This design was run with modified .lib files in place of the original ASAP7 PDK's. Gate delays, capacitances and power were changed (see the excerpt below), so these are not the results of the original ASAP7. The PDK's .lef, .gds and wire RC files are unchanged.

File: config.mk
export PLATFORM = asap7
export DESIGN_NAME = div_seq
export DESIGN_NICKNAME = d
export VERILOG_FILES = /design/src/rtl/div_seq_pkg.sv /design/src/rtl/div_cond_neg.sv /design/src/rtl/div_seq.sv
export SDC_FILE = /design/constraint.sdc
export NUM_CORES = 1
export LEC_CHECK = 0
export BC_NLDM_LIB_FILES = /design/modified/asap7sc7p5t_AO_RVT_FF_nldm_211120.lib /design/modified/asap7sc7p5t_INVBUF_RVT_FF_nldm_220122.lib /design/modified/asap7sc7p5t_OA_RVT_FF_nldm_211120.lib /design/modified/asap7sc7p5t_SIMPLE_RVT_FF_nldm_211120.lib /design/modified/asap7sc7p5t_SEQ_RVT_FF_nldm_220123.lib
export BUFFER_PORTS_ARGS = -buffer_cell BUFx2_ASAP7_75t_R
export CAP_MARGIN = 20
export CELL_PAD_IN_SITES_DETAIL_PLACEMENT = 1
export CELL_PAD_IN_SITES_GLOBAL_PLACEMENT = 2
export CORE_MARGIN = 1.2
export CORE_UTILIZATION = 37
export CORNER = BC
export DETAILED_ROUTE_END_ITERATION = 8
export PLACE_DENSITY = 0.85
export SLEW_MARGIN = 15
export SYNTH_ARGS = -nofsm -noshare
export SYNTH_HDL_FRONTEND = slang
export SYNTH_SLANG_ARGS = --single-unit
File: constraint.sdc
# times in ps, capacitances in fF
create_clock -name clk -period 308 [get_ports clk]
set_input_delay 15.4 -clock clk [delete_from_list [all_inputs] [get_ports clk]]
set_output_delay 15.4 -clock clk [all_outputs]
set_load 5 [all_outputs]
File: src/rtl/div_seq_pkg.sv
// Shared types and constants for the sequential signed/unsigned divider.
package div_seq_pkg;

  typedef enum logic [2:0] {
    IDLE,
    PREP,
    ITER,
    FIX,
    DONE
  } div_state_t;

  localparam int DIV_WIDTH = 32;
  localparam int CNT_W     = $clog2(DIV_WIDTH);

  localparam logic [DIV_WIDTH-1:0] DIV_ZERO_QUOT = '1;

endpackage

File: src/rtl/div_cond_neg.sv
// Conditional two's-complement negate: invert and add one through a ripple
// carry when en is high, plain passthrough otherwise.
module div_cond_neg #(
  parameter int WIDTH = 32
) (
  input  logic             en,
  input  logic [WIDTH-1:0] a,
  output logic [WIDTH-1:0] y
);

  always_comb begin
    logic carry;
    logic bitInv;
    y     = '0;
    carry = en;
    for (int i = 0; i < WIDTH; i++) begin
      bitInv = a[i] ^ en;
      y[i]   = bitInv ^ carry;
      carry  = bitInv & carry;
    end
  end

endmodule

File: src/rtl/div_seq.sv
// Multi-cycle restoring divider (DIV, quotient to LO, remainder to HI).
// Define DIV_UNSIGNED_EN to add the signed_op port for unsigned DIVU support.
module div_seq
  import div_seq_pkg::*;
#(
  parameter int WIDTH = DIV_WIDTH
) (
  input  logic             clk,
  input  logic             rst_n,
`ifdef DIV_UNSIGNED_EN
  input  logic             signed_op,
`endif
  input  logic             start,
  input  logic [WIDTH-1:0] dividend,
  input  logic [WIDTH-1:0] divisor,
  output logic             busy,
  output logic             done,
  output logic [WIDTH-1:0] quotient,
  output logic [WIDTH-1:0] remainder,
  output logic             div_by_zero
);

  div_state_t       state_q;
  logic [WIDTH-1:0] dvd_q;
  logic [WIDTH-1:0] dvs_q;
  logic [WIDTH-1:0] rem_q;
  logic [CNT_W-1:0] cnt_q;
  logic             dvdNeg_q;
  logic             dvsNeg_q;
  logic             busy_q;
  logic             done_q;
  logic [WIDTH-1:0] quot_q;
  logic [WIDTH-1:0] remOut_q;
  logic             dbz_q;

  logic             signedOp;
  logic [WIDTH-1:0] dvdMag;
  logic [WIDTH-1:0] dvsMag;
  logic [WIDTH-1:0] quotFix;
  logic [WIDTH-1:0] remFix;
  logic [WIDTH:0]   remShift_d;
  logic [WIDTH:0]   trial_d;

`ifdef DIV_UNSIGNED_EN
  assign signedOp = signed_op;
`else
  assign signedOp = 1'b1;
`endif

  div_cond_neg #(.WIDTH(WIDTH)) uDvdMag  (.en(dvdNeg_q),            .a(dvd_q), .y(dvdMag));
  div_cond_neg #(.WIDTH(WIDTH)) uDvsMag  (.en(dvsNeg_q),            .a(dvs_q), .y(dvsMag));
  div_cond_neg #(.WIDTH(WIDTH)) uQuotFix (.en(dvdNeg_q ^ dvsNeg_q), .a(dvd_q), .y(quotFix));
  div_cond_neg #(.WIDTH(WIDTH)) uRemFix  (.en(dvdNeg_q),            .a(rem_q), .y(remFix));

  // During ITER dvd_q doubles as the dividend shifter and the quotient collector.
  always_comb begin
    remShift_d = {rem_q, dvd_q[WIDTH-1]};
    trial_d    = remShift_d - {1'b0, dvs_q};
  end

  always_ff @(posedge clk or negedge rst_n) begin
    if (!rst_n) begin
      state_q  <= IDLE;
      dvd_q    <= '0;
      dvs_q    <= '0;
      rem_q    <= '0;
      cnt_q    <= '0;
      dvdNeg_q <= 1'b0;
      dvsNeg_q <= 1'b0;
      busy_q   <= 1'b0;
      done_q   <= 1'b0;
      quot_q   <= '0;
      remOut_q <= '0;
      dbz_q    <= 1'b0;
    end else begin
      case (state_q)
        IDLE: begin
          done_q <= 1'b0;
          if (start) begin
            dvd_q    <= dividend;
            dvs_q    <= divisor;
            dvdNeg_q <= dividend[WIDTH-1] & signedOp;
            dvsNeg_q <= divisor[WIDTH-1] & signedOp;
            quot_q   <= '0;
            remOut_q <= '0;
            dbz_q    <= 1'b0;
            busy_q   <= 1'b1;
            state_q  <= PREP;
          end
        end
        PREP: begin
          if (dvs_q == '0) begin
            quot_q   <= DIV_ZERO_QUOT;
            remOut_q <= dvd_q;
            dbz_q    <= 1'b1;
            busy_q   <= 1'b0;
            done_q   <= 1'b1;
            state_q  <= DONE;
          end else begin
            dvd_q   <= dvdMag;
            dvs_q   <= dvsMag;
            rem_q   <= '0;
            cnt_q   <= CNT_W'(WIDTH - 1);
            state_q <= ITER;
          end
        end
        ITER: begin
          if (!trial_d[WIDTH]) begin
            rem_q <= trial_d[WIDTH-1:0];
            dvd_q <= {dvd_q[WIDTH-2:0], 1'b1};
          end else begin
            rem_q <= remShift_d[WIDTH-1:0];
            dvd_q <= {dvd_q[WIDTH-2:0], 1'b0};
          end
          cnt_q <= cnt_q - CNT_W'(1);
          if (cnt_q == '0) begin
            state_q <= FIX;
          end
        end
        FIX: begin
          quot_q   <= quotFix;
          remOut_q <= remFix;
          busy_q   <= 1'b0;
          done_q   <= 1'b1;
          state_q  <= DONE;
        end
        DONE: begin
          done_q  <= 1'b0;
          state_q <= IDLE;
        end
        default: begin
          busy_q  <= 1'b0;
          done_q  <= 1'b0;
          state_q <= IDLE;
        end
      endcase
    end
  end

  assign busy        = busy_q;
  assign done        = done_q;
  assign quotient    = quot_q;
  assign remainder   = remOut_q;
  assign div_by_zero = dbz_q;

endmodule

File: asap7_excerpts/config.mk
# Excerpt of asap7/config.mk
# A value set with ?= is a default, which the design's own settings replace.
export DONT_USE_CELLS          = *x1p*_ASAP7* *xp*_ASAP7*
export DONT_USE_CELLS          += SDF* ICG*
export MIN_ROUTING_LAYER       ?= M2
export MIN_CLK_ROUTING_LAYER   ?= M4
export MAX_ROUTING_LAYER       ?= M7
File: asap7_excerpts/tech.lef
# Excerpt of asap7/lef/asap7_tech_1x_201209.lef
LAYER M1
  TYPE ROUTING ;
  DIRECTION VERTICAL ;
  PITCH 0.036 ;
  WIDTH 0.018 ;
END M1
LAYER M2
  TYPE ROUTING ;
  DIRECTION HORIZONTAL ;
  WIDTH 0.018 ;
  PITCH 0.045 0.036 ;
END M2
LAYER M3
  TYPE ROUTING ;
  DIRECTION VERTICAL ;
  PITCH 0.036 ;
  WIDTH 0.018 ;
END M3
LAYER M4
  TYPE ROUTING ;
  DIRECTION HORIZONTAL ;
  PITCH 0.048 ;
  WIDTH 0.024 ;
END M4
LAYER M5
  TYPE ROUTING ;
  DIRECTION VERTICAL ;
  PITCH 0.048 ;
  WIDTH 0.024 ;
END M5
LAYER M6
  TYPE ROUTING ;
  DIRECTION HORIZONTAL ;
  PITCH 0.064 ;
  WIDTH 0.032 ;
END M6
LAYER M7
  TYPE ROUTING ;
  DIRECTION VERTICAL ;
  PITCH 0.064 ;
  WIDTH 0.032 ;
  TYPE ROUTING ;
  DIRECTION VERTICAL ;
END M7
# Excerpt of asap7/lef/asap7sc7p5t_28_R_1x_220121a.lef
SITE asap7sc7p5t
  CLASS CORE ;
  SIZE 0.054 BY 0.270 ;
END asap7sc7p5t
File: asap7_excerpts/setRC.tcl
# Excerpt of asap7/setRC.tcl
# Resistance in kohm and capacitance in fF, per um of wire. Final timing uses extracted values instead.
set_layer_rc -layer M2 -resistance 4.62311E-02 -capacitance 1.84542E-01
set_layer_rc -layer M3 -resistance 3.63251E-02 -capacitance 1.53955E-01
set_layer_rc -layer M4 -resistance 2.03083E-02 -capacitance 1.89434E-01
set_layer_rc -layer M5 -resistance 1.93005E-02 -capacitance 1.71593E-01
set_layer_rc -layer M6 -resistance 1.18619E-02 -capacitance 1.76146E-01
set_layer_rc -layer M7 -resistance 1.25311E-02 -capacitance 1.47030E-01
set_wire_rc -signal -resistance 3.23151E-02 -capacitance 1.73323E-01
set_wire_rc -clock -resistance 5.13971E-02 -capacitance 1.44549E-01
File: asap7_excerpts/modified/cells.lib
/* Modified .lib (not the original ASAP7 values) */
/* Excerpt of the modified library that the flow read. It holds, for a selection of cell families,
   the type with the most instances after synthesis of the first run. It also covers part of the
   worst setup path after layout of the first run. Some of that path's arcs have their delay table,
   with only the index points near the path's slews and loads. Of an arc's conditions, only those
   that set its delay on the path are kept. Further tables are examples, with their first few index
   points only. Units and nominal conditions, the same in each file, are given once. Other cells,
   attributes and tables are omitted. */
/* /design/modified/asap7sc7p5t_AO_RVT_FF_nldm_211120.lib (modified) */
library (asap7sc7p5t_AO_RVT_FF_nldm_211120) {
  delay_model : table_lookup;
  capacitive_load_unit (1,ff);
  leakage_power_unit : "1pW";
  time_unit : "1ps";
  voltage_unit : "1V";
  input_threshold_pct_fall : 50;
  input_threshold_pct_rise : 50;
  nom_voltage : 0.77;
  output_threshold_pct_fall : 50;
  output_threshold_pct_rise : 50;
  slew_lower_threshold_pct_fall : 10;
  slew_lower_threshold_pct_rise : 10;
  slew_upper_threshold_pct_fall : 90;
  slew_upper_threshold_pct_rise : 90;
  lu_table_template (delay_template_7x7_x1) {
    variable_1 : input_net_transition;
    variable_2 : total_output_net_capacitance;
  }
  power_lut_template (power_template_7x7_x1) {
    variable_1 : input_transition_time;
    variable_2 : total_output_net_capacitance;
  }
  cell (AO21x1_ASAP7_75t_R) {
    area : 0.08748;
    leakage_power () {
      value : 97.598;
    }
    pin (Y) {
      direction : output;
      function : "(A1 * A2) + (B)";
      timing () {
        related_pin : "B";
        timing_sense : positive_unate;
        timing_type : combinational;
        when : "(!A1 * A2)";
        cell_fall (delay_template_7x7_x1) {
          index_1 ("5, 10, 20");
          index_2 ("0.72, 1.44, 2.88, 5.76");
          values ( \
            "14.6862, 16.8255, 20.5421, 27.3218", \
            "15.7787, 17.9197, 21.6253, 28.4154", \
            "17.8255, 19.9878, 23.7157, 30.5091" \
          );
        }
      }
      internal_power () {
        related_pin : "B";
        when : "(!A1 * !A2)";
        rise_power (power_template_7x7_x1) {
          index_1 ("5, 10");
          index_2 ("0.72, 1.44, 2.88");
          values ( \
            "0.0934222, 0.0978173, 0.101629", \
            "0.0889365, 0.092553, 0.096498" \
          );
        }
      }
    }
    pin (A1) {
      direction : input;
      capacitance : 0.545607;
      rise_capacitance : 0.545607;
      fall_capacitance : 0.538205;
    }
    pin (A2) {
      direction : input;
      capacitance : 0.558072;
      rise_capacitance : 0.558072;
      fall_capacitance : 0.557921;
    }
    pin (B) {
      direction : input;
      capacitance : 0.558327;
      rise_capacitance : 0.5516;
      fall_capacitance : 0.558327;
    }
  }
  cell (AO21x2_ASAP7_75t_R) {
    area : 0.10206;
    pin (Y) {
      direction : output;
      function : "(A1 * A2) + (B)";
      timing () {
        related_pin : "A2";
        timing_sense : positive_unate;
        timing_type : combinational;
        cell_fall (delay_template_7x7_x1) {
          index_1 ("5, 10, 20");
          index_2 ("1.44, 2.88");
          values ( \
            "16.3996, 18.822", \
            "17.7001, 20.1231", \
            "20.6853, 23.0758" \
          );
        }
      }
    }
    pin (A1) {
      direction : input;
      capacitance : 0.545279;
      rise_capacitance : 0.545279;
      fall_capacitance : 0.539358;
    }
    pin (A2) {
      direction : input;
      capacitance : 0.559291;
      rise_capacitance : 0.559224;
      fall_capacitance : 0.559291;
    }
    pin (B) {
      direction : input;
      capacitance : 0.559514;
      rise_capacitance : 0.553182;
      fall_capacitance : 0.559514;
    }
  }
}
/* /design/modified/asap7sc7p5t_INVBUF_RVT_FF_nldm_220122.lib (modified) */
library (asap7sc7p5t_INVBUF_RVT_FF_nldm_211120) {
  lu_table_template (delay_template_7x7_x1) {
    variable_1 : input_net_transition;
    variable_2 : total_output_net_capacitance;
  }
  cell (BUFx2_ASAP7_75t_R) {
    area : 0.0729;
    leakage_power () {
      value : 105.244;
    }
    pin (Y) {
      direction : output;
      function : "A";
    }
    pin (A) {
      direction : input;
      capacitance : 0.571272;
      rise_capacitance : 0.571272;
      fall_capacitance : 0.570939;
    }
  }
  cell (BUFx6f_ASAP7_75t_R) {
    area : 0.1458;
    pin (Y) {
      direction : output;
      function : "A";
      timing () {
        related_pin : "A";
        timing_sense : positive_unate;
        timing_type : combinational;
        cell_fall (delay_template_7x7_x1) {
          index_1 ("10, 20");
          index_2 ("11.52, 23.04, 46.08");
          values ( \
            "15.4382, 19.6595, 27.7017", \
            "18.0917, 22.3106, 30.3741" \
          );
        }
      }
    }
    pin (A) {
      direction : input;
      capacitance : 1.31983;
      rise_capacitance : 1.31983;
      fall_capacitance : 1.31632;
    }
  }
  cell (INVx1_ASAP7_75t_R) {
    area : 0.04374;
    leakage_power () {
      value : 45.9888;
    }
    pin (Y) {
      direction : output;
      function : "!A";
      timing () {
        related_pin : "A";
        timing_sense : negative_unate;
        timing_type : combinational;
        cell_rise (delay_template_7x7_x1) {
          index_1 ("5, 10");
          index_2 ("0.72, 1.44, 2.88");
          values ( \
            "4.99362, 6.89237, 10.6104", \
            "6.41468, 8.50924, 12.2106" \
          );
        }
      }
    }
    pin (A) {
      direction : input;
      capacitance : 0.656367;
      rise_capacitance : 0.656331;
      fall_capacitance : 0.656367;
    }
  }
}
/* /design/modified/asap7sc7p5t_OA_RVT_FF_nldm_211120.lib (modified) */
library (asap7sc7p5t_OA_RVT_FF_nldm_211120) {
  lu_table_template (delay_template_7x7_x1) {
    variable_1 : input_net_transition;
    variable_2 : total_output_net_capacitance;
  }
  cell (OA21x2_ASAP7_75t_R) {
    area : 0.10206;
    leakage_power () {
      value : 117.209;
    }
    pin (Y) {
      direction : output;
      function : "(A1 * B) + (A2 * B)";
      timing () {
        related_pin : "A1";
        timing_sense : positive_unate;
        timing_type : combinational;
        cell_rise (delay_template_7x7_x1) {
          index_1 ("5, 10");
          index_2 ("1.44, 2.88");
          values ( \
            "11.6773, 13.5666", \
            "12.7684, 14.6582" \
          );
        }
      }
    }
    pin (A1) {
      direction : input;
      capacitance : 0.544154;
      rise_capacitance : 0.536906;
      fall_capacitance : 0.544154;
    }
    pin (A2) {
      direction : input;
      capacitance : 0.570671;
      rise_capacitance : 0.570671;
      fall_capacitance : 0.57061;
    }
    pin (B) {
      direction : input;
      capacitance : 0.559962;
      rise_capacitance : 0.559962;
      fall_capacitance : 0.553742;
    }
  }
}
/* /design/modified/asap7sc7p5t_SIMPLE_RVT_FF_nldm_211120.lib (modified) */
library (asap7sc7p5t_SIMPLE_RVT_FF_nldm_250407) {
  lu_table_template (delay_template_7x7) {
    variable_1 : input_net_transition;
    variable_2 : total_output_net_capacitance;
  }
  power_lut_template (power_template_7x7) {
    variable_1 : input_transition_time;
    variable_2 : total_output_net_capacitance;
  }
  cell (AND2x2_ASAP7_75t_R) {
    area : 0.08748;
    cell_leakage_power : 157.19;
    leakage_power () {
      value : 157.19;
    }
    pin (Y) {
      direction : output;
      function : "(A * B)";
      timing () {
        related_pin : "A";
        timing_sense : positive_unate;
        timing_type : combinational;
        cell_fall (delay_template_7x7) {
          index_1 ("20, 40");
          index_2 ("1.44, 2.88");
          values ( \
            "19.0231, 21.1902", \
            "24.0783, 26.3411" \
          );
        }
      }
    }
    pin (A) {
      direction : input;
      capacitance : 0.51463;
      rise_capacitance : 0.51463;
      fall_capacitance : 0.504355;
    }
    pin (B) {
      direction : input;
      capacitance : 0.52508;
      rise_capacitance : 0.524286;
      fall_capacitance : 0.52508;
    }
  }
  cell (MAJx2_ASAP7_75t_R) {
    area : 0.13122;
    cell_leakage_power : 202.546;
    leakage_power () {
      value : 202.546;
    }
    pin (Y) {
      direction : output;
      function : "(A * B) + (A * C) + (B * C)";
      timing () {
        related_pin : "A";
        timing_sense : positive_unate;
        timing_type : combinational;
        cell_rise (delay_template_7x7) {
          index_1 ("5, 10");
          index_2 ("1.44, 2.88, 5.76");
          values ( \
            "12.8943, 14.8892, 18.3019", \
            "14.0149, 16.0068, 19.4112" \
          );
        }
      }
    }
    pin (A) {
      direction : input;
      capacitance : 0.59408;
      rise_capacitance : 0.59408;
      fall_capacitance : 0.593805;
    }
    pin (B) {
      direction : input;
      capacitance : 1.12563;
      rise_capacitance : 1.11569;
      fall_capacitance : 1.12563;
    }
    pin (C) {
      direction : input;
      capacitance : 0.969354;
      rise_capacitance : 0.967059;
      fall_capacitance : 0.969354;
    }
  }
  cell (NAND2x1_ASAP7_75t_R) {
    area : 0.08748;
    cell_leakage_power : 69.3717;
    leakage_power () {
      value : 69.3717;
    }
    pin (Y) {
      direction : output;
      function : "(!A) + (!B)";
      timing () {
        related_pin : "A";
        timing_sense : negative_unate;
        timing_type : combinational;
        cell_rise (delay_template_7x7) {
          index_1 ("5, 10, 20");
          index_2 ("0.72, 1.44");
          values ( \
            "4.96316, 6.24461", \
            "6.01215, 7.30125", \
            "7.86835, 9.40218" \
          );
        }
      }
    }
    pin (A) {
      direction : input;
      capacitance : 1.13293;
      rise_capacitance : 1.13293;
      fall_capacitance : 1.09758;
    }
    pin (B) {
      direction : input;
      capacitance : 1.13458;
      rise_capacitance : 1.13289;
      fall_capacitance : 1.13458;
    }
  }
  cell (NOR2x1_ASAP7_75t_R) {
    area : 0.08748;
    cell_leakage_power : 46.7904;
    leakage_power () {
      value : 46.7904;
    }
    pin (Y) {
      direction : output;
      function : "(!A * !B)";
      timing () {
        related_pin : "A";
        timing_sense : negative_unate;
        timing_type : combinational;
        cell_rise (delay_template_7x7) {
          index_1 ("5, 10");
          index_2 ("0.72, 1.44");
          values ( \
            "4.87375, 6.23068", \
            "5.74918, 7.14942" \
          );
        }
      }
    }
    pin (A) {
      direction : input;
      capacitance : 1.19838;
      rise_capacitance : 1.15803;
      fall_capacitance : 1.19838;
    }
    pin (B) {
      direction : input;
      capacitance : 1.21461;
      rise_capacitance : 1.21461;
      fall_capacitance : 1.21245;
    }
  }
  cell (OR3x1_ASAP7_75t_R) {
    area : 0.08748;
    cell_leakage_power : 59.7015;
    leakage_power () {
      value : 59.7015;
    }
    pin (Y) {
      direction : output;
      function : "(A) + (B) + (C)";
      timing () {
        related_pin : "A";
        timing_sense : positive_unate;
        timing_type : combinational;
        cell_rise (delay_template_7x7) {
          index_1 ("5, 10, 20");
          index_2 ("0.72, 1.44");
          values ( \
            "7.68886, 9.2909", \
            "8.77199, 10.3761", \
            "10.2515, 11.8786" \
          );
        }
      }
    }
    pin (A) {
      direction : input;
      capacitance : 0.732138;
      rise_capacitance : 0.732138;
      fall_capacitance : 0.730763;
    }
    pin (B) {
      direction : input;
      capacitance : 0.686769;
      rise_capacitance : 0.673635;
      fall_capacitance : 0.686769;
    }
    pin (C) {
      direction : input;
      capacitance : 0.72382;
      rise_capacitance : 0.709143;
      fall_capacitance : 0.72382;
    }
  }
  cell (TIEHIx1_ASAP7_75t_R) {
    area : 0.04374;
    cell_leakage_power : 0.968628;
    leakage_power () {
      value : 0.968628;
    }
    pin (H) {
      direction : output;
      function : "1";
    }
  }
  cell (XNOR2x1_ASAP7_75t_R) {
    area : 0.17496;
    pin (Y) {
      direction : output;
      function : "(A * B) + (!A * !B)";
      timing () {
        related_pin : "B";
        timing_sense : positive_unate;
        timing_type : combinational;
        when : "A";
        cell_fall (delay_template_7x7) {
          index_1 ("5, 10, 20, 40");
          index_2 ("1.44, 2.88");
          values ( \
            "15.9951, 19.4797", \
            "17.8317, 21.3114", \
            "21.0949, 24.5763", \
            "25.8338, 29.3527" \
          );
        }
      }
    }
    pin (A) {
      direction : input;
      capacitance : 1.98384;
      rise_capacitance : 1.93116;
      fall_capacitance : 1.98384;
    }
    pin (B) {
      direction : input;
      capacitance : 2.0051;
      rise_capacitance : 1.98824;
      fall_capacitance : 2.0051;
    }
  }
  cell (XNOR2x2_ASAP7_75t_R) {
    area : 0.16038;
    cell_leakage_power : 268.595;
    leakage_power () {
      value : 268.595;
    }
    pin (Y) {
      direction : output;
      function : "(A * B) + (!A * !B)";
      internal_power () {
        related_pin : "B";
        rise_power (power_template_7x7) {
          index_1 ("5, 10, 20");
          index_2 ("1.44, 2.88, 5.76");
          values ( \
            "0.948132, 0.963095, 0.975794", \
            "0.939075, 0.953142, 0.966618", \
            "0.933584, 0.947933, 0.961534" \
          );
        }
      }
    }
    pin (A) {
      direction : input;
      capacitance : 1.27704;
      rise_capacitance : 1.26948;
      fall_capacitance : 1.27704;
    }
    pin (B) {
      direction : input;
      capacitance : 1.19692;
      rise_capacitance : 1.19692;
      fall_capacitance : 1.0835;
    }
  }
}
/* /design/modified/asap7sc7p5t_SEQ_RVT_FF_nldm_220123.lib (modified) */
library (asap7sc7p5t_SEQ_RVT_FF_nldm_220123) {
  lu_table_template (delay_template_7x7) {
    variable_1 : input_net_transition;
    variable_2 : total_output_net_capacitance;
  }
  power_lut_template (passive_power_template_7x1) {
    variable_1 : input_transition_time;
  }
  cell (DFFASRHQNx1_ASAP7_75t_R) {
    area : 0.37908;
    leakage_power () {
      value : 192.578;
    }
    pin (QN) {
      direction : output;
      function : "IQN";
      timing () {
        related_pin : "CLK";
        timing_sense : non_unate;
        timing_type : rising_edge;
        cell_fall (delay_template_7x7) {
          index_1 ("10, 20, 40");
          index_2 ("1.44, 2.88, 5.76");
          values ( \
            "39.4592, 45.3968, 54.4494", \
            "42.0875, 48.0332, 57.0862", \
            "45.9855, 51.9225, 60.9829" \
          );
        }
      }
    }
    pin (CLK) {
      direction : input;
      capacitance : 0.568562;
      rise_capacitance : 0.568562;
      fall_capacitance : 0.568343;
      internal_power () {
        when : "(!D * !RESETN * !SETN * !QN)";
        rise_power (passive_power_template_7x1) {
          index_1 ("5, 10");
          values ( \
            "0.210735, 0.207686" \
          );
        }
      }
    }
    pin (D) {
      direction : input;
      capacitance : 0.704475;
      rise_capacitance : 0.704475;
      fall_capacitance : 0.701177;
    }
    pin (RESETN) {
      direction : input;
      capacitance : 0.907287;
      rise_capacitance : 0.907287;
      fall_capacitance : 0.904342;
    }
    pin (SETN) {
      direction : input;
      capacitance : 1.31584;
      rise_capacitance : 1.31318;
      fall_capacitance : 1.31584;
    }
    ff (IQN,IQNN) {
      clear : "!SETN";
      clocked_on : "CLK";
      next_state : "!D";
      preset : "!RESETN";
    }
  }
}
# results with the modified .lib
Yosys cells after proc, flatten, opt, wreduce, memory -nomap -nowiden
Index checks and enable logic that the tools add are counted.
- register bits: 173
- output and inout bits: 67
- word-level logic and storage cells: 450
- reduce and logical (&&, ||, !) cells: 17
- add/subtract/negate cells: 2
- equality and inequality tests: 8
- multiplexer cells: 28
- bitwise logic cells: 383
- operator list (kind ; number):
    two-way mux 32 bit ; 9
    one-hot mux 32 bit (3 select lines) ; 3
    XOR 1 bit ; 257
    one-hot mux 32 bit (2 select lines) ; 2
    AND 1 bit ; 124
    subtractor 33 x 32 -> 33 bit ; 1
    zero test 32 bit ; 1
    AND reduction 3 bit ; 5
    one-hot mux 3 bit (4 select lines) ; 1
    one-hot mux 5 bit (2 select lines) ; 1
    two-way mux 3 bit ; 3
    != test 2 bit, second input constant ; 4
    AND reduction 2 bit ; 4
    equality test 3 x 2 -> 1 bit, second input constant ; 2
    one-hot mux 1 bit (3 select lines) ; 2
    nonzero test 3 bit ; 2
    zero test 5 bit ; 1
    two-way mux 1 bit ; 5
    two-way mux 5 bit ; 1
    subtractor 5 x 1 -> 5 bit, second input constant ; 1
    nonzero test 2 bit ; 2
    equality test 3 x 1 -> 1 bit, second input constant ; 1
    equality test 3 bit, second input constant ; 1
    zero test 3 bit ; 1
    3 further kinds ; 4

Depth between registers and ports, before layout
Gate-level depths: netlist of the first run.
- depth in word-level cells: 35
- gate-level depth with buffers: 17
- gate-level depth less buffers: 16

Hierarchy
A second synthesis of the first run with hierarchy kept.
- cell total of the unflattened synthesis: 1848
- area, all modules: 235.219 um^2
- modules (own cells, without submodules) (module ; cells each ; area each (um^2) ; times used ; seq. area each (um^2)):
    div_seq ; 1304 ; 170.776 ; 1 ; 65.581
    div_cond_neg ; 136 ; 16.111 ; 4 ; 0.000

Worst setup path after synthesis of the first run
Ideal clock, no wire load.
- path kind: register to register
- from: register dvd_q[4]
- to: register quot_q[31], in the netlist quotient[31]
- data arrival time: 317.4 ps
- path slack: -14.4 ps
- required time: 303.0 ps
- setup time: 5.0 ps
- stages on the path, launching flop included: 13
- period minus slack after synthesis: 322.4 ps
- path through: DFFASRHQNx1 > AND5x1 > AND5x2 > AND5x1 > NAND2x1 > OR5x1 > NOR3x1 > OA21x2 > AND3x2 > AO21x1 > XNOR2x2 > OA211x2 > AO21x2
- longest elaborated chain between the ends: 30
- RTL lines (element ; RTL line ; text):
    start, declared ; div_seq.sv:24 ; logic [WIDTH-1:0] dvd_q;
    start signal, assigned ; div_seq.sv:80 ; dvd_q <= dividend;
    start signal, assigned ; div_seq.sv:100 ; dvd_q <= dvdMag;
    start signal, assigned ; div_seq.sv:110 ; dvd_q <= {dvd_q[WIDTH-2:0], 1'b1};
    XOR 1 bit ; div_cond_neg.sv:17 ; bitInv = a[i] ^ en;
    AND 1 bit (27 in series) ; div_cond_neg.sv:19 ; carry = bitInv & carry;
    XOR 1 bit ; div_cond_neg.sv:18 ; y[i] = bitInv ^ carry;
    one-hot mux 32 bit (3 select lines) ; div_seq.sv:76 ; case (state_q)
    end signal, assigned ; div_seq.sv:121 ; quot_q <= quotFix;
    end, declared ; div_seq.sv:32 ; logic [WIDTH-1:0] quot_q;
No other way between the ends.
A chain may end at the register's enable or synchronous reset.

Worst setup path in the final report of the first run
- from: register dvs_q[15]
- to: register rem_q[5]
- longest elaborated chain between the ends: 3
- elaborated cells on any way between the ends: 6
- those cells by class: add/sub: 1; eq/ne: 1; mux: 2; reduce/logical: 2
- RTL lines (element ; RTL line ; text):
    start, declared ; div_seq.sv:25 ; logic [WIDTH-1:0] dvs_q;
    start signal, assigned ; div_seq.sv:81 ; dvs_q <= divisor;
    start signal, assigned ; div_seq.sv:101 ; dvs_q <= dvsMag;
    subtractor 33 x 32 -> 33 bit / zero test 32 bit (equally long branches) ; div_seq.sv:58, div_seq.sv:92 ;
    two-way mux 32 bit / != test 2 bit (equally long branches) ; - ;
    one-hot mux 32 bit (2 select lines) / AND reduction 2 bit (equally long branches) ; - ;
    end signal, assigned ; div_seq.sv:109 ; rem_q <= trial_d[WIDTH-1:0];
    end signal, assigned ; div_seq.sv:112 ; rem_q <= remShift_d[WIDTH-1:0];
    end, declared ; div_seq.sv:26 ; logic [WIDTH-1:0] rem_q;
Several ways; a longest one is shown, not always the timed one.

The excerpt's cells in the synthesized netlist of the first run
- cells by type (cell ; number ; area of all instances (um^2)):
    INVx1 ; 187 ; 8.179
    AO21x1 ; 176 ; 15.396
    DFFASRHQNx1 ; 173 ; 65.581
    XNOR2x2 ; 125 ; 20.048
    BUFx2 ; 117 ; 8.529
    OA21x2 ; 82 ; 8.369
    AND2x2 ; 68 ; 5.949
    OR3x1 ; 62 ; 5.424
    NAND2x1 ; 50 ; 4.374
    NOR2x1 ; 30 ; 2.624
    MAJx2 ; 22 ; 2.887
    XNOR2x1 ; 11 ; 1.925
    BUFx6f ; 6 ; 0.875
    AO21x2 ; 3 ; 0.306
    TIEHIx1 ; 1 ; 0.044
    types not in the excerpt (36) ; 511 ; 65.289
    all cells ; 1624 ; 215.799

Worst setup path after layout of the first run, arc by arc
Loads are pin plus wire capacitance. Wire resistance can move a delay away from a plain table lookup.
- path kind: register to register
- clock arrival at the launching flip-flop: 61.8 ps
- arcs (cell ; timing arc ; edges ; wire delay to the input (ps) ; slew at the input (ps) ; load (fF) ; cell delay (ps)):
    DFFASRHQNx1 ; CLK -> QN ; rise -> fall ; 0.0 ; 12.0 ; 5.48 ; 53.4
    AO22x2 ; B2 -> Y ; fall -> fall ; 1.4 ; 39.1 ; 1.56 ; 27.1
    AO222x2 ; C2 -> Y ; fall -> fall ; 0.2 ; 9.1 ; 1.08 ; 28.7
    AO21x1 ; B -> Y ; fall -> fall ; 0.1 ; 9.9 ; 0.61 ; 15.4
    AO21x1 ; B -> Y ; fall -> fall ; 0.0 ; 6.4 ; 2.02 ; 18.4
    AO21x2 ; A2 -> Y ; fall -> fall ; 0.5 ; 13.6 ; 1.55 ; 18.9
    AO221x1 ; B2 -> Y ; fall -> fall ; 0.2 ; 8.3 ; 0.74 ; 20.0
    AO21x2 ; A2 -> Y ; fall -> fall ; 0.1 ; 8.6 ; 2.83 ; 19.6
    XNOR2x1 ; B -> Y ; fall -> fall ; 0.2 ; 11.5 ; 2.14 ; 19.9
    BUFx6f ; A -> Y ; fall -> fall ; 0.2 ; 19.4 ; 12.52 ; 16.1
    AND2x2 ; A -> Y ; fall -> fall ; 4.8 ; 20.1 ; 1.47 ; 19.0
    XNOR2x2 ; B -> Y ; fall -> rise ; 0.2 ; 7.2 ; 0.59 ; 21.6
    AO22x1 ; B1 -> Y ; rise -> rise ; 0.1 ; 7.1 ; 0.86 ; 15.5
- data arrival time: 363.6 ps
- required time: 343.6 ps
- path slack: -20.0 ps

# results with the modified .lib
==> results of run 1 <==
==> metal layers <==
metal	vias up	routed length [µm]	track usage, %
M1	6702	-	-
M2	10270	2310	23.78
M3	965	3062	21.75
M4	93	492	2.040
M5	0	105	1.755
M6	0	0	0
M7	-	0	0
==> logic make-up (layout without fill, tap and decap cells) <==
group | after synthesis | after routing | share of synthesized area [%]
flops | 173 | 173 | 30.39
xor+xnor | 193 | 193 | 14.42
simple gates | 375 | 375 | 17.09
compound gates | 533 | 533 | 27.70
fa+ha+maj | 24 | 24 | 1.527
other cells | 1 | 173 | 0.02027
buf+inv | 325 | 762 | 8.851
==> area by class of cell <==
class                   instances  area [µm²]
clock buffers                  20       5.613
clock inverters                12       1.648
fillers                      3867       301.0
inverters                     189       8.398
multi-input cells            1125       132.9
flip-flops and latches        173       65.58
well taps                     176       5.132
tie cells                     173       7.567
repair buffers                541       44.43
==> worst min-delay path, cell delays in order <==
cell and delay [ps]:
BUFx2_ASAP7_75t_R 9, BUFx2_ASAP7_75t_R 10, BUFx2_ASAP7_75t_R 11, OAI21x1_ASAP7_75t_R 5
BUFx2_ASAP7_75t_R 10, AOI22x1_ASAP7_75t_R 5, BUFx2_ASAP7_75t_R 11
==> stage by stage <==
step / hold slack (ps) / setup TNS, ps
finish: 3.271 / -314.8
global route: 0.6665 / -437.9
CTS: 0.1137 / -116.3
detailed placement: 27.74 / -172.0
global placement: 27.47 / -118.3
floorplan: -0.4893 / -61.29
==> registers in the layout, summed over array words and instances (netlist names) <==
name	flops
dvsNeg_q	1
div_by_zero	1
quotient	32
cnt_q	5
dvd_q	32
state_q	3
busy	1
dvdNeg_q	1
rem_q	32
remainder	32
done	1
dvs_q	32
==> cell usage after synthesis (all sizes together) (25+ instances only) <==
cell | count | area (µm²)
OA211 | 49 | 5.715
AOI22 | 25 | 3.645
NAND2 | 50 | 4.374
XNOR2 | 136 | 21.97
NOR2 | 30 | 2.624
OAI21 | 39 | 4.549
OR3 | 62 | 5.424
AO22 | 34 | 4.534
INV | 189 | 8.296
AND4 | 36 | 3.718
AND2 | 70 | 6.240
AO32 | 29 | 3.383
OA21 | 82 | 8.369
AO221 | 51 | 7.450
BUF | 136 | 10.80
XOR2 | 57 | 9.156
AO21 | 179 | 15.70
DFFASRHQN | 173 | 65.58
AOI21 | 29 | 3.383
AND3 | 60 | 5.293
==> timing repair <==
| item | 4_1_cts | 5_1_grt |
|---|---|---|
| hold buffers | 177 | 0 |
| hold endpoints to repair | 115 | 0 |
| gates resized for setup | 5 | 15 |
| setup buffers | 9 | 19 |
| pin swaps | 15 | 30 |
| endpoints found under the setup margin | 34 | 51 |
==> path summary, 6_finish.rpt <==
| kind | startpoint | to | slack, ps | depth (start not counted) |
|---|---|---|---|---|
| worst max-delay path | dvs_q[15] | rem_q[5] | -20 | 12 |
| worst min-delay path | divisor[19] | dvs_q[19] | 3 | 7 |
| worst max register to register | dvs_q[15] | rem_q[5] | -20 | 12 |
| worst min register to register | quotient[12] | quotient[12] | 34 | 1 |
| max in group asynchronous | rst_n | dvd_q[13] | 206 | 5 |
| min in group asynchronous | rst_n | dvs_q[2] | 13 | 4 |
==> power breakdown <==
group	internal [mW]	total [mW]	switching, mW
registers	0.814	1.13	0.316
logic	2.23	5.33	3.11
clock network	0.287	0.719	0.432
total	3.33	7.18	3.85
==> layout by cell type, fill, tap and decap left out, drive strengths merged, types with 4 or more instances in the layout <==
master | netlist | layout
OR2 | 15 | 15
TIEHI | 1 | 173
AND4 | 36 | 36
AO22 | 34 | 34
BUF | 136 | 561
NAND2 | 50 | 50
AND5 | 15 | 15
AO32 | 29 | 29
AND3 | 60 | 60
AND2 | 70 | 70
OA21 | 82 | 82
AO21 | 179 | 179
NOR2 | 30 | 30
AOI21 | 29 | 29
OA211 | 49 | 49
OR4 | 13 | 13
XOR2 | 57 | 57
XNOR2 | 136 | 136
OR3 | 62 | 62
MAJ | 22 | 22
NOR3 | 8 | 8
DFFASRHQN | 173 | 173
AO221 | 51 | 51
AOI221 | 4 | 4
NAND3 | 14 | 14
AOI22 | 25 | 25
INV | 189 | 199
OAI21 | 39 | 39
==> results.json, run 1 <==
{
  "status": "finished, violations left",
  "failed_checks": "negative setup slack",
  "setup-violations-final": 27,
  "fin_crit_sh_pct": 106.5,
  "worst_path_dominant_cell_family": "compound AO/OA/AOI/OAI gates",
  "insertion_delay_ps": 62,
  "overall_power_after_layout_mw": 7.183,
  "maxCapViolations": 0,
  "critical_path.startpoint_type": "register",
  "insertedDiodeCount": 0,
  "top_level_ports": 134,
  "power_density_nw_per_um2": 26480,
  "worst_slew_pin_slew_ps": 166.7,
  "path_cells": "AO22x2 -> AO222x2 -> AO21x1 -> AO21x1 -> AO21x2 -> AO221x1 -> AO21x2 -> XNOR2x1 -> BUFx6f -> AND2x2 -> XNOR2x2 -> AO22x1",
  "synth_cell_types": 51,
  "place.gp.congestion": 0.5893,
  "async_reset_ff_share_pct": 100.0,
  "first_global_vias": 16730,
  "arrival_time_of_data_at_the_critical_path_endpoint_ps": 364,
  "drt_first_pass_iters": 4,
  "maximum_buffer_depth_of_the_clock_tree": 2,
  "vias_per_cell": 7.482,
  "syn2layout_area_growth_pct": 25.69,
  "numClockSinks": 173,
  "top_fanout_value_on_the_critical_path": 12,
  "crit_path_top_delay_cell": "DFFASRHQNx1_ASAP7_75t_R",
  "final.setup_skew_ps": 15.29,
  "min-delay-path-class": "input port to register",
  "grt_setup_unrepaired": "true",
  "num-nets-final": 2289,
  "number_of_flip_flops_and_latches_in_the_synthesized_netlist": 173,
  "vdd_ir_drop_max_v": 0.008464,
  "pin_count_of_the_biggest_net_entering_global_routing": 67,
  "timing.max_slew.rel_slack_pct": 47.91,
  "die_outline_width_um": 26.55,
  "critical_path.n_buffers_inverters": 1,
  "final.setup.worst_slack_ps": -20.01,
  "place_area_um2": 248.0,
  "htreeDepth": 4,
  "dp.cells": 2173,
  "start_util_pct": 37.71,
  "hold_violations": 0,
  "preCtsSetupSlack_ps": -10.75,
  "critical_path_data_required_time_ps": 344,
  "final_antenna_net_count": 0,
  "postSynthCellCount": 1624,
  "tritoncts.num_buffers": 17,
  "fp.coreArea_um2": 572.2,
  "grt_pass1_wl_um": 9118,
  "maxSlewViolCount": 0,
  "route.vias.total": 18030,
  "detail_route.wl_per_cell_um": 2.478,
  "clk_root_buffer_cell": "BUFx8_ASAP7_75t_R",
  "dominantRegCellSynth": "DFFASRHQNx1_ASAP7_75t_R",
  "post_route_cells_drive_above_1_share_pct": 46.84,
  "finalNonFillerCells": 2409,
  "drc": 0,
  "timing.critical_path.slowest_cell_delay_ps": 53,
  "cts_tree": "built",
  "detail_route.iter0.violations": 392,
  "cts.reportedPaths.clkPinSlew_ps": 12,
  "critPathKind": "register to register",
  "portBuffers": 133,
  "gr-usage-all-layers_pct": 10.20,
  "avg_inst_size_synth_um2": 0.1329,
  "layout.core_utilization_pct": 47.40,
  "yosysSeqAreaShare_pct": 30.39,
  "period_needed_ps": 328.0,
  "summed_instance_area_of_the_synthesized_netlist_um2": 215.8,
  "dp.final_hpwl_um": 4536,
  "worstSetupEndpointType": "register",
  "maxClockFrequency_mhz": 3049,
  "die_h_um": 26.55,
  "die-area_um2": 704.9,
  "total_leakage_power_nw": 210.9,
  "detail_route.wirelength_um": 5970,
  "std_cell_rows": 88,
  "synth_warnings": 1,
  "total_gr_overflow": 0,
  "finalInstanceArea_um2": 271.2
}
Power figures use the tool's default switching activity.
==> inputs of run 2 (changes only) <==
--- a/config.mk
+++ b/config.mk
@@ -18,4 +18,6 @@
 export SLEW_MARGIN = 15
 export SYNTH_ARGS = -nofsm -noshare
 export SYNTH_HDL_FRONTEND = slang
+export SYNTH_HIERARCHICAL = 1
+export SYNTH_MINIMUM_KEEP_SIZE = 0
 export SYNTH_SLANG_ARGS = --single-unit
# results with the modified .lib
==> run 2 against run 1 <==
The flow now finishes without violations. Via count grew 7.7%. Worst hold slack got worse by 1.3 ps. Critical path depth down 1. Flip-flop and latch count unchanged. Combinational power is 23% higher. Clock power decreased by 2%. Clock skew shrank 9.6 ps. Setup slack improved by 23 ps. Area after synthesis increased by 9.0%. Maximum frequency increased by 7.6%. Clock-buffer cell count is 1 lower. Critical path type unchanged. Largest cell class unchanged. Largest power group unchanged.
==> results.json, run 2 <==
{
  "status": "complete, no violations",
  "place_area_um2": 259.1,
  "vdd_ir_drop_max_v": 0.01077,
  "die-area_um2": 762.5,
  "dp.cells": 2374,
  "synth_cell_types": 49,
  "detail_route.iter0.violations": 523,
  "synthTopCellsByCount": "AO21x1_ASAP7_75t_R (253), INVx1_ASAP7_75t_R (199), DFFASRHQNx1_ASAP7_75t_R (173), AND2x2_ASAP7_75t_R (169), XNOR2x2_ASAP7_75t_R (126)",
  "cts.reportedPaths.clkPinSlew_ps": 11,
  "number_of_flip_flops_and_latches_in_the_synthesized_netlist": 173,
  "final.setup_skew_ps": 5.705,
  "finalInstanceArea_um2": 278.5,
  "tritoncts.num_buffers": 17,
  "detail_route.wl_per_cell_um": 2.527,
  "fin_crit_sh_pct": 99.01,
  "insertion_delay_ps": 55,
  "timing.max_slew.rel_slack_pct": 49.05,
  "clk_root_buffer_cell": "BUFx8_ASAP7_75t_R",
  "summed_instance_area_of_the_synthesized_netlist_um2": 235.2,
  "htreeDepth": 4,
  "power_density_nw_per_um2": 29880,
  "layout.core_utilization_pct": 44.55,
  "dp.final_hpwl_um": 4939,
  "fill_cells": 4117,
  "synth_warnings": 36,
  "yosysSeqAreaShare_pct": 27.88,
  "grt_pass1_wl_um": 9868,
  "period_needed_ps": 305.0,
  "multi_input_area_um2": 150.4,
  "total_gr_overflow": 0,
  "maximum_buffer_depth_of_the_clock_tree": 2,
  "drt_first_pass_iters": 4,
  "path_cells": "BUFx3 -> XOR2x2 -> BUFx6f -> XNOR2x2 -> OR4x1 -> OR4x2 -> AND2x2 -> AO21x1 -> XOR2x2 -> OA211x2 -> AO21x1",
  "postSynthCellCount": 1848,
  "route.vias.total": 19410,
  "portBuffers": 133,
  "finalNonFillerCells": 2566,
  "worst_path_dominant_cell_family": "XOR/XNOR gates",
  "post-synth-top-area-fraction_pct": 27.88,
  "worst_slew_pin_slew_ps": 163.0,
  "place.gp.congestion": 0.5715,
  "gr-usage-all-layers_pct": 10.12,
  "drc": 0,
  "crit_path_top_delay_cell": "DFFASRHQNx1_ASAP7_75t_R",
  "grt_setup_unrepaired": "true",
  "first_global_vias": 17900,
  "die_outline_width_um": 27.61,
  "overall_power_after_layout_mw": 8.321,
  "start_util_pct": 37.63,
  "async_reset_ff_share_pct": 100.0,
  "most_repeated_cell_in_the_gate_level_netlist_after_synthesis": "AO21x1_ASAP7_75t_R",
  "timing.critical_path.slowest_cell_delay_ps": 40,
  "critPathKind": "register to register",
  "vias_per_cell": 7.564,
  "critical_path.startpoint_type": "register",
  "pin_count_of_the_biggest_net_entering_global_routing": 65,
  "top_area_cells_in_the_synthesized_netlist": "DFFASRHQNx1_ASAP7_75t_R (28%), AO21x1_ASAP7_75t_R (9.4%), XNOR2x2_ASAP7_75t_R (8.6%), AND2x2_ASAP7_75t_R (6.3%), XOR2x2_ASAP7_75t_R (4.5%)",
  "cts_tree": "built",
  "critical_path.n_buffers_inverters": 2,
  "most_frequent_standard_cell_in_the_layout_excluding_fill_and_tap_cells": "BUFx2_ASAP7_75t_R",
  "top_fanout_value_on_the_critical_path": 10,
  "numClockSinks": 173,
  "maxCapViolations": 0,
  "detail_route.wirelength_um": 6483,
  "avg_inst_size_synth_um2": 0.1273,
  "most-common-layout-cells": "BUFx2_ASAP7_75t_R (284), AO21x1_ASAP7_75t_R (253), INVx1_ASAP7_75t_R (197)",
  "worstSetupEndpointType": "register",
  "total_leakage_power_nw": 228.1,
  "hold_violations": 0,
  "min-delay-path-class": "input port to asynchronous set/reset pin",
  "syn2layout_area_growth_pct": 18.38,
  "critical_path_data_required_time_ps": 348,
  "setup-tns-final_ps": 0,
  "maxSlewViolCount": 0,
  "setup-violations-final": 0,
  "synth.largest_area_cell": "DFFASRHQNx1_ASAP7_75t_R",
  "final_antenna_net_count": 0,
  "arrival_time_of_data_at_the_critical_path_endpoint_ps": 344,
  "top_level_ports": 134,
  "std_cell_rows": 92,
  "fp.coreArea_um2": 625.1,
  "die_h_um": 27.61,
  "total_area_of_sequential_cells_um2": 65.58,
  "num-nets-final": 2390,
  "post_route_cells_drive_above_1_share_pct": 42.74,
  "dominantRegCellSynth": "DFFASRHQNx1_ASAP7_75t_R",
  "maxClockFrequency_mhz": 3279,
  "insertedDiodeCount": 0
}
-- run 2: changes by cell type in the layout (fill, tap and decap cells not counted), sizes merged, moves of 16 or more --
cell	change
AND2	+99
AND3	+28
AO21	+75
AO22	-18
AO221	-45
AO32	+54
AOI21	-21
AOI22	-23
BUF	-145
INV	+21
NAND2	+25
OR2	+16
OR4	+33
XNOR2	+27
-- run 2: timing repair --
action | CTS | global route
hold buffers | 149 | 2
endpoints found under the setup margin | 0 | 11
resized for setup | 0 | 4
hold endpoints to repair | 98 | 2
setup buffers | 0 | 9
-- run 2: path summary, 6_finish.rpt --
kind	endpoint	cells past startpoint	slack (ps)	startpoint
min in group clk	dvd_q[22]	5	5	dividend[22]
hold reg to reg	dvd_q[4]	2	41	dvd_q[4]
setup / recovery	quotient[28]	11	3	dvsNeg_q
setup reg to reg	quotient[28]	11	3	dvsNeg_q
max in group asynchronous	dvd_q[11]	4	261	rst_n
hold / removal	rem_q[25]	4	2	rst_n
-- run 2: through the flow --
step                hold WS [ps]  worst slack (ps)
floorplan                -0.4893             9.278
global route              0.1557            -1.908
detailed placement         26.88             9.227
finish                     1.991             3.047
CTS                      0.06759             4.371
global placement           27.62             14.99
-- run 2: logic make-up (layout without fill, tap and decap cells) --
logic type      after synthesis  count (layout)  synth area share [%]
simple gates                562             562                 22.78
other cells                   1             173               0.01860
xor+xnor                    233             233                 16.14
buf+inv                     324             639                 8.194
compound gates              541             541                 24.17
flops                       173             173                 27.88
fa+ha+maj                    14              14                0.8120
-- run 2: layout make-up --
type | instances | area share [%]
tie | 173 | 2.717
timing repair buffer | 397 | 11.28
clock inverter | 13 | 0.6807
sequential | 173 | 23.55
tap | 231 | 2.419
inverter | 210 | 3.377
clock buffer | 19 | 1.974
multi-input combinational | 1350 | 54.00
-- run 2: layer usage --
metal	vias to the layer above	track usage [%]	wire length, µm
M7	-	0	0
M4	93	2.202	479
M3	1000	21.27	3284
M5	0	1.707	113
M6	0	0	0
M1	7153	-	-
M2	11160	23.87	2605
-- run 2: worst min-delay path, stage by stage --
cell	delay (ps)
BUFx2_ASAP7_75t_R	9
BUFx2_ASAP7_75t_R	10
BUFx3_ASAP7_75t_R	13
BUFx3_ASAP7_75t_R	29
-- run 2: power by group --
group	leakage [nW]	total (mW)	switching (mW)	internal, mW
Combinational	201	6.53	3.81	2.72
Clock	8.05	0.707	0.425	0.282
Sequential	19.4	1.08	0.290	0.795
Total	228	8.32	4.52	3.80
==> inputs of run 3 (changes only) <==
--- a/config.mk
+++ b/config.mk
@@ -14,6 +14,7 @@
 export CORE_UTILIZATION = 37
 export CORNER = BC
 export DETAILED_ROUTE_END_ITERATION = 8
+export GPL_ROUTABILITY_DRIVEN = 0
 export PLACE_DENSITY = 0.85
 export SLEW_MARGIN = 15
 export SYNTH_ARGS = -nofsm -noshare
==> constraint.sdc (replaced) <==
# times in ps, capacitances in fF
create_clock -name clk -period 280 [get_ports clk]
set_input_delay 14 -clock clk [delete_from_list [all_inputs] [get_ports clk]]
set_output_delay 14 -clock clk [all_outputs]
set_load 5 [all_outputs]
# results with the modified .lib
==> run 3 against run 2 <==
The run now ends with negative setup slack unresolved. Die area unchanged. Register-to-register slack worse by 9.9 ps. Cell count up 7.8%. Critical path type unchanged. Combinational power up 21%. Design area up 7.6%. Clock power up 11%.
==> results.json, run 3 (synthesized netlist as in run 2, its figures left out) <==
{
  "status": "finished, violations left",
  "failed_checks": "negative setup slack",
  "maxClockFrequency_mhz": 3487,
  "pin_count_of_the_biggest_net_entering_global_routing": 70,
  "dp.final_hpwl_um": 5181,
  "std_cell_rows": 92,
  "clk_root_buffer_cell": "BUFx8_ASAP7_75t_R",
  "die_h_um": 27.61,
  "most_frequent_standard_cell_in_the_layout_excluding_fill_and_tap_cells": "BUFx2_ASAP7_75t_R",
  "grt_pass1_wl_um": 10310,
  "hold_violations": 0,
  "maxSlewViolCount": 0,
  "cts_tree": "built",
  "grt_setup_unrepaired": "true",
  "tritoncts.num_buffers": 17,
  "p_int_mw": 4.580,
  "portBuffers": 133,
  "timing.max_slew.rel_slack_pct": 41.43,
  "period_needed_ps": 286.8,
  "overall_power_after_layout_mw": 9.801,
  "start_util_pct": 37.63,
  "worstSetupEndpointType": "register",
  "place_area_um2": 273.8,
  "most-common-layout-cells": "BUFx2_ASAP7_75t_R (303), AO21x1_ASAP7_75t_R (253), BUFx3_ASAP7_75t_R (248)",
  "detail_route.wirelength_um": 6865,
  "power_density_nw_per_um2": 32720,
  "dp.cells": 2524,
  "power.sequential.fraction_pct": 11.8,
  "arrival_time_of_data_at_the_critical_path_endpoint_ps": 324,
  "gr-usage-all-layers_pct": 10.60,
  "top_level_ports": 134,
  "setup-tns-final_ps": -86.41,
  "critPathKind": "register to register",
  "drt_first_pass_iters": 4,
  "detail_route.iter0.violations": 486,
  "final.setup_skew_ps": 6.759,
  "numClockSinks": 173,
  "total_gr_overflow": 0,
  "vias_per_cell": 7.364,
  "detail_route.wl_per_cell_um": 2.481,
  "critical_path.startpoint_type": "register",
  "maxCapViolations": 0,
  "critical_path.startpoint": "dvs_q[0]",
  "drc": 0,
  "insertedDiodeCount": 0,
  "netSwitchingFraction_pct": 53.27,
  "die-area_um2": 762.5,
  "worst_slew_pin_slew_ps": 187.4,
  "total_leakage_power_nw": 257.8,
  "first_global_vias": 18880,
  "cts.reportedPaths.clkPinSlew_ps": 11,
  "htreeDepth": 4,
  "post_route_cells_drive_above_1_share_pct": 47.95,
  "insertion_delay_ps": 57,
  "finalInstanceArea_um2": 299.6,
  "final.setup.worst_slack_ps": -6.810,
  "vdd_ir_drop_max_v": 0.01265,
  "maximum_buffer_depth_of_the_clock_tree": 2,
  "min-delay-path-class": "input port to register",
  "final_antenna_net_count": 0,
  "switchingPower_mw": 5.221,
  "route.vias.total": 20380,
  "setup-violations-final": 29,
  "syn2layout_area_growth_pct": 27.36,
  "power_frac_clock_pct": 8.0,
  "critical_path_data_required_time_ps": 317,
  "timing.hold.worst.start": "dividend[12]",
  "fp.coreArea_um2": 625.1,
  "die_outline_width_um": 27.61,
  "fill_cells": 4232,
  "fin_crit_sh_pct": 102.4,
  "num-nets-final": 2591,
  "top_fanout_value_on_the_critical_path": 8,
  "finalNonFillerCells": 2767,
  "power.share.combinational_pct": 80.2,
  "r2r-start": "dvs_q[0]"
}
run 3: layout make-up:
cell class,instances,area (µm²),area share [%]
Clock inverter,13,1.691,0.5646
Multi-Input combinational cell,1350,151.4,50.53
Tie cell,173,7.567,2.526
Sequential cell,173,65.58,21.89
Inverter,210,9.462,3.159
Clock buffer,19,5.540,1.849
Tap cell,231,6.736,2.249
Timing Repair Buffer,598,51.63,17.23
run 3: repair_timing:
item                       in CTS  in global routing
setup endpoints to repair      47                 79
pin swaps                      18                 52
hold endpoints to repair      197                  0
setup buffers                   7                 30
hold buffers                  172                  0
gates resized for setup        15                 41
cloned                          1                  3
run 3: path summary, 6_finish.rpt:
path	endpoint	slack, ps	cells past startpoint
hold reg to reg	dvd_q[12]	41	2
max in group asynchronous	remainder[8]	177	7
hold / removal	dvd_q[12]	4	5
setup reg to reg	rem_q[6]	-7	13
setup / recovery	rem_q[6]	-7	13
min in group asynchronous	quotient[19]	10	6
run 3: power by group through the flow:
| stage | registers, mW | clock network (mW) | logic [mW] |
|---|---|---|---|
| global route | 1.17 | 0.821 | 8.19 |
| global placement | 1.16 | 0 | 7.42 |
| detailed placement | 1.16 | 0 | 7.53 |
| finish | 1.15 | 0.782 | 7.87 |
| CTS | 1.16 | 0.793 | 7.66 |
| floorplan | 1.15 | 0 | 6.09 |
run 3: through the flow:
step / util (%) / setup slack (ps) / hold slack [ps]
after floorplan: - / -7.406 / -1.889
after global placement: 43.81 / -1.609 / 18.39
after detailed placement: 43.81 / -3.776 / 18.37
after CTS: 47.15 / -3.909 / 0.03101
after global routing: 47.93 / -13.53 / 1.448
final: 47.93 / -6.810 / 4.236
run 3: worst max-delay path, cell delays in order, from the launching register on:
cell and delay [ps]:
DFFASRHQNx1_ASAP7_75t_R 42, INVx2_ASAP7_75t_R 9, AND2x4_ASAP7_75t_R 14, FAx1_ASAP7_75t_R 12, MAJx2_ASAP7_75t_R 18, OA211x2_ASAP7_75t_R 18
AO21x2_ASAP7_75t_R 18, AO22x2_ASAP7_75t_R 20, OR2x2_ASAP7_75t_R 14, AO221x2_ASAP7_75t_R 30, BUFx6f_ASAP7_75t_R 17, AND3x1_ASAP7_75t_R 15
XNOR2x2_ASAP7_75t_R 22, AO22x1_ASAP7_75t_R 15
run 3: per-layer routing:
layer	wire length [µm]	global-route usage [%]
M7	0	0
M3	3547	22.71
M4	510	1.714
M5	125	2.099
M2	2682	24.71
M6	0	0
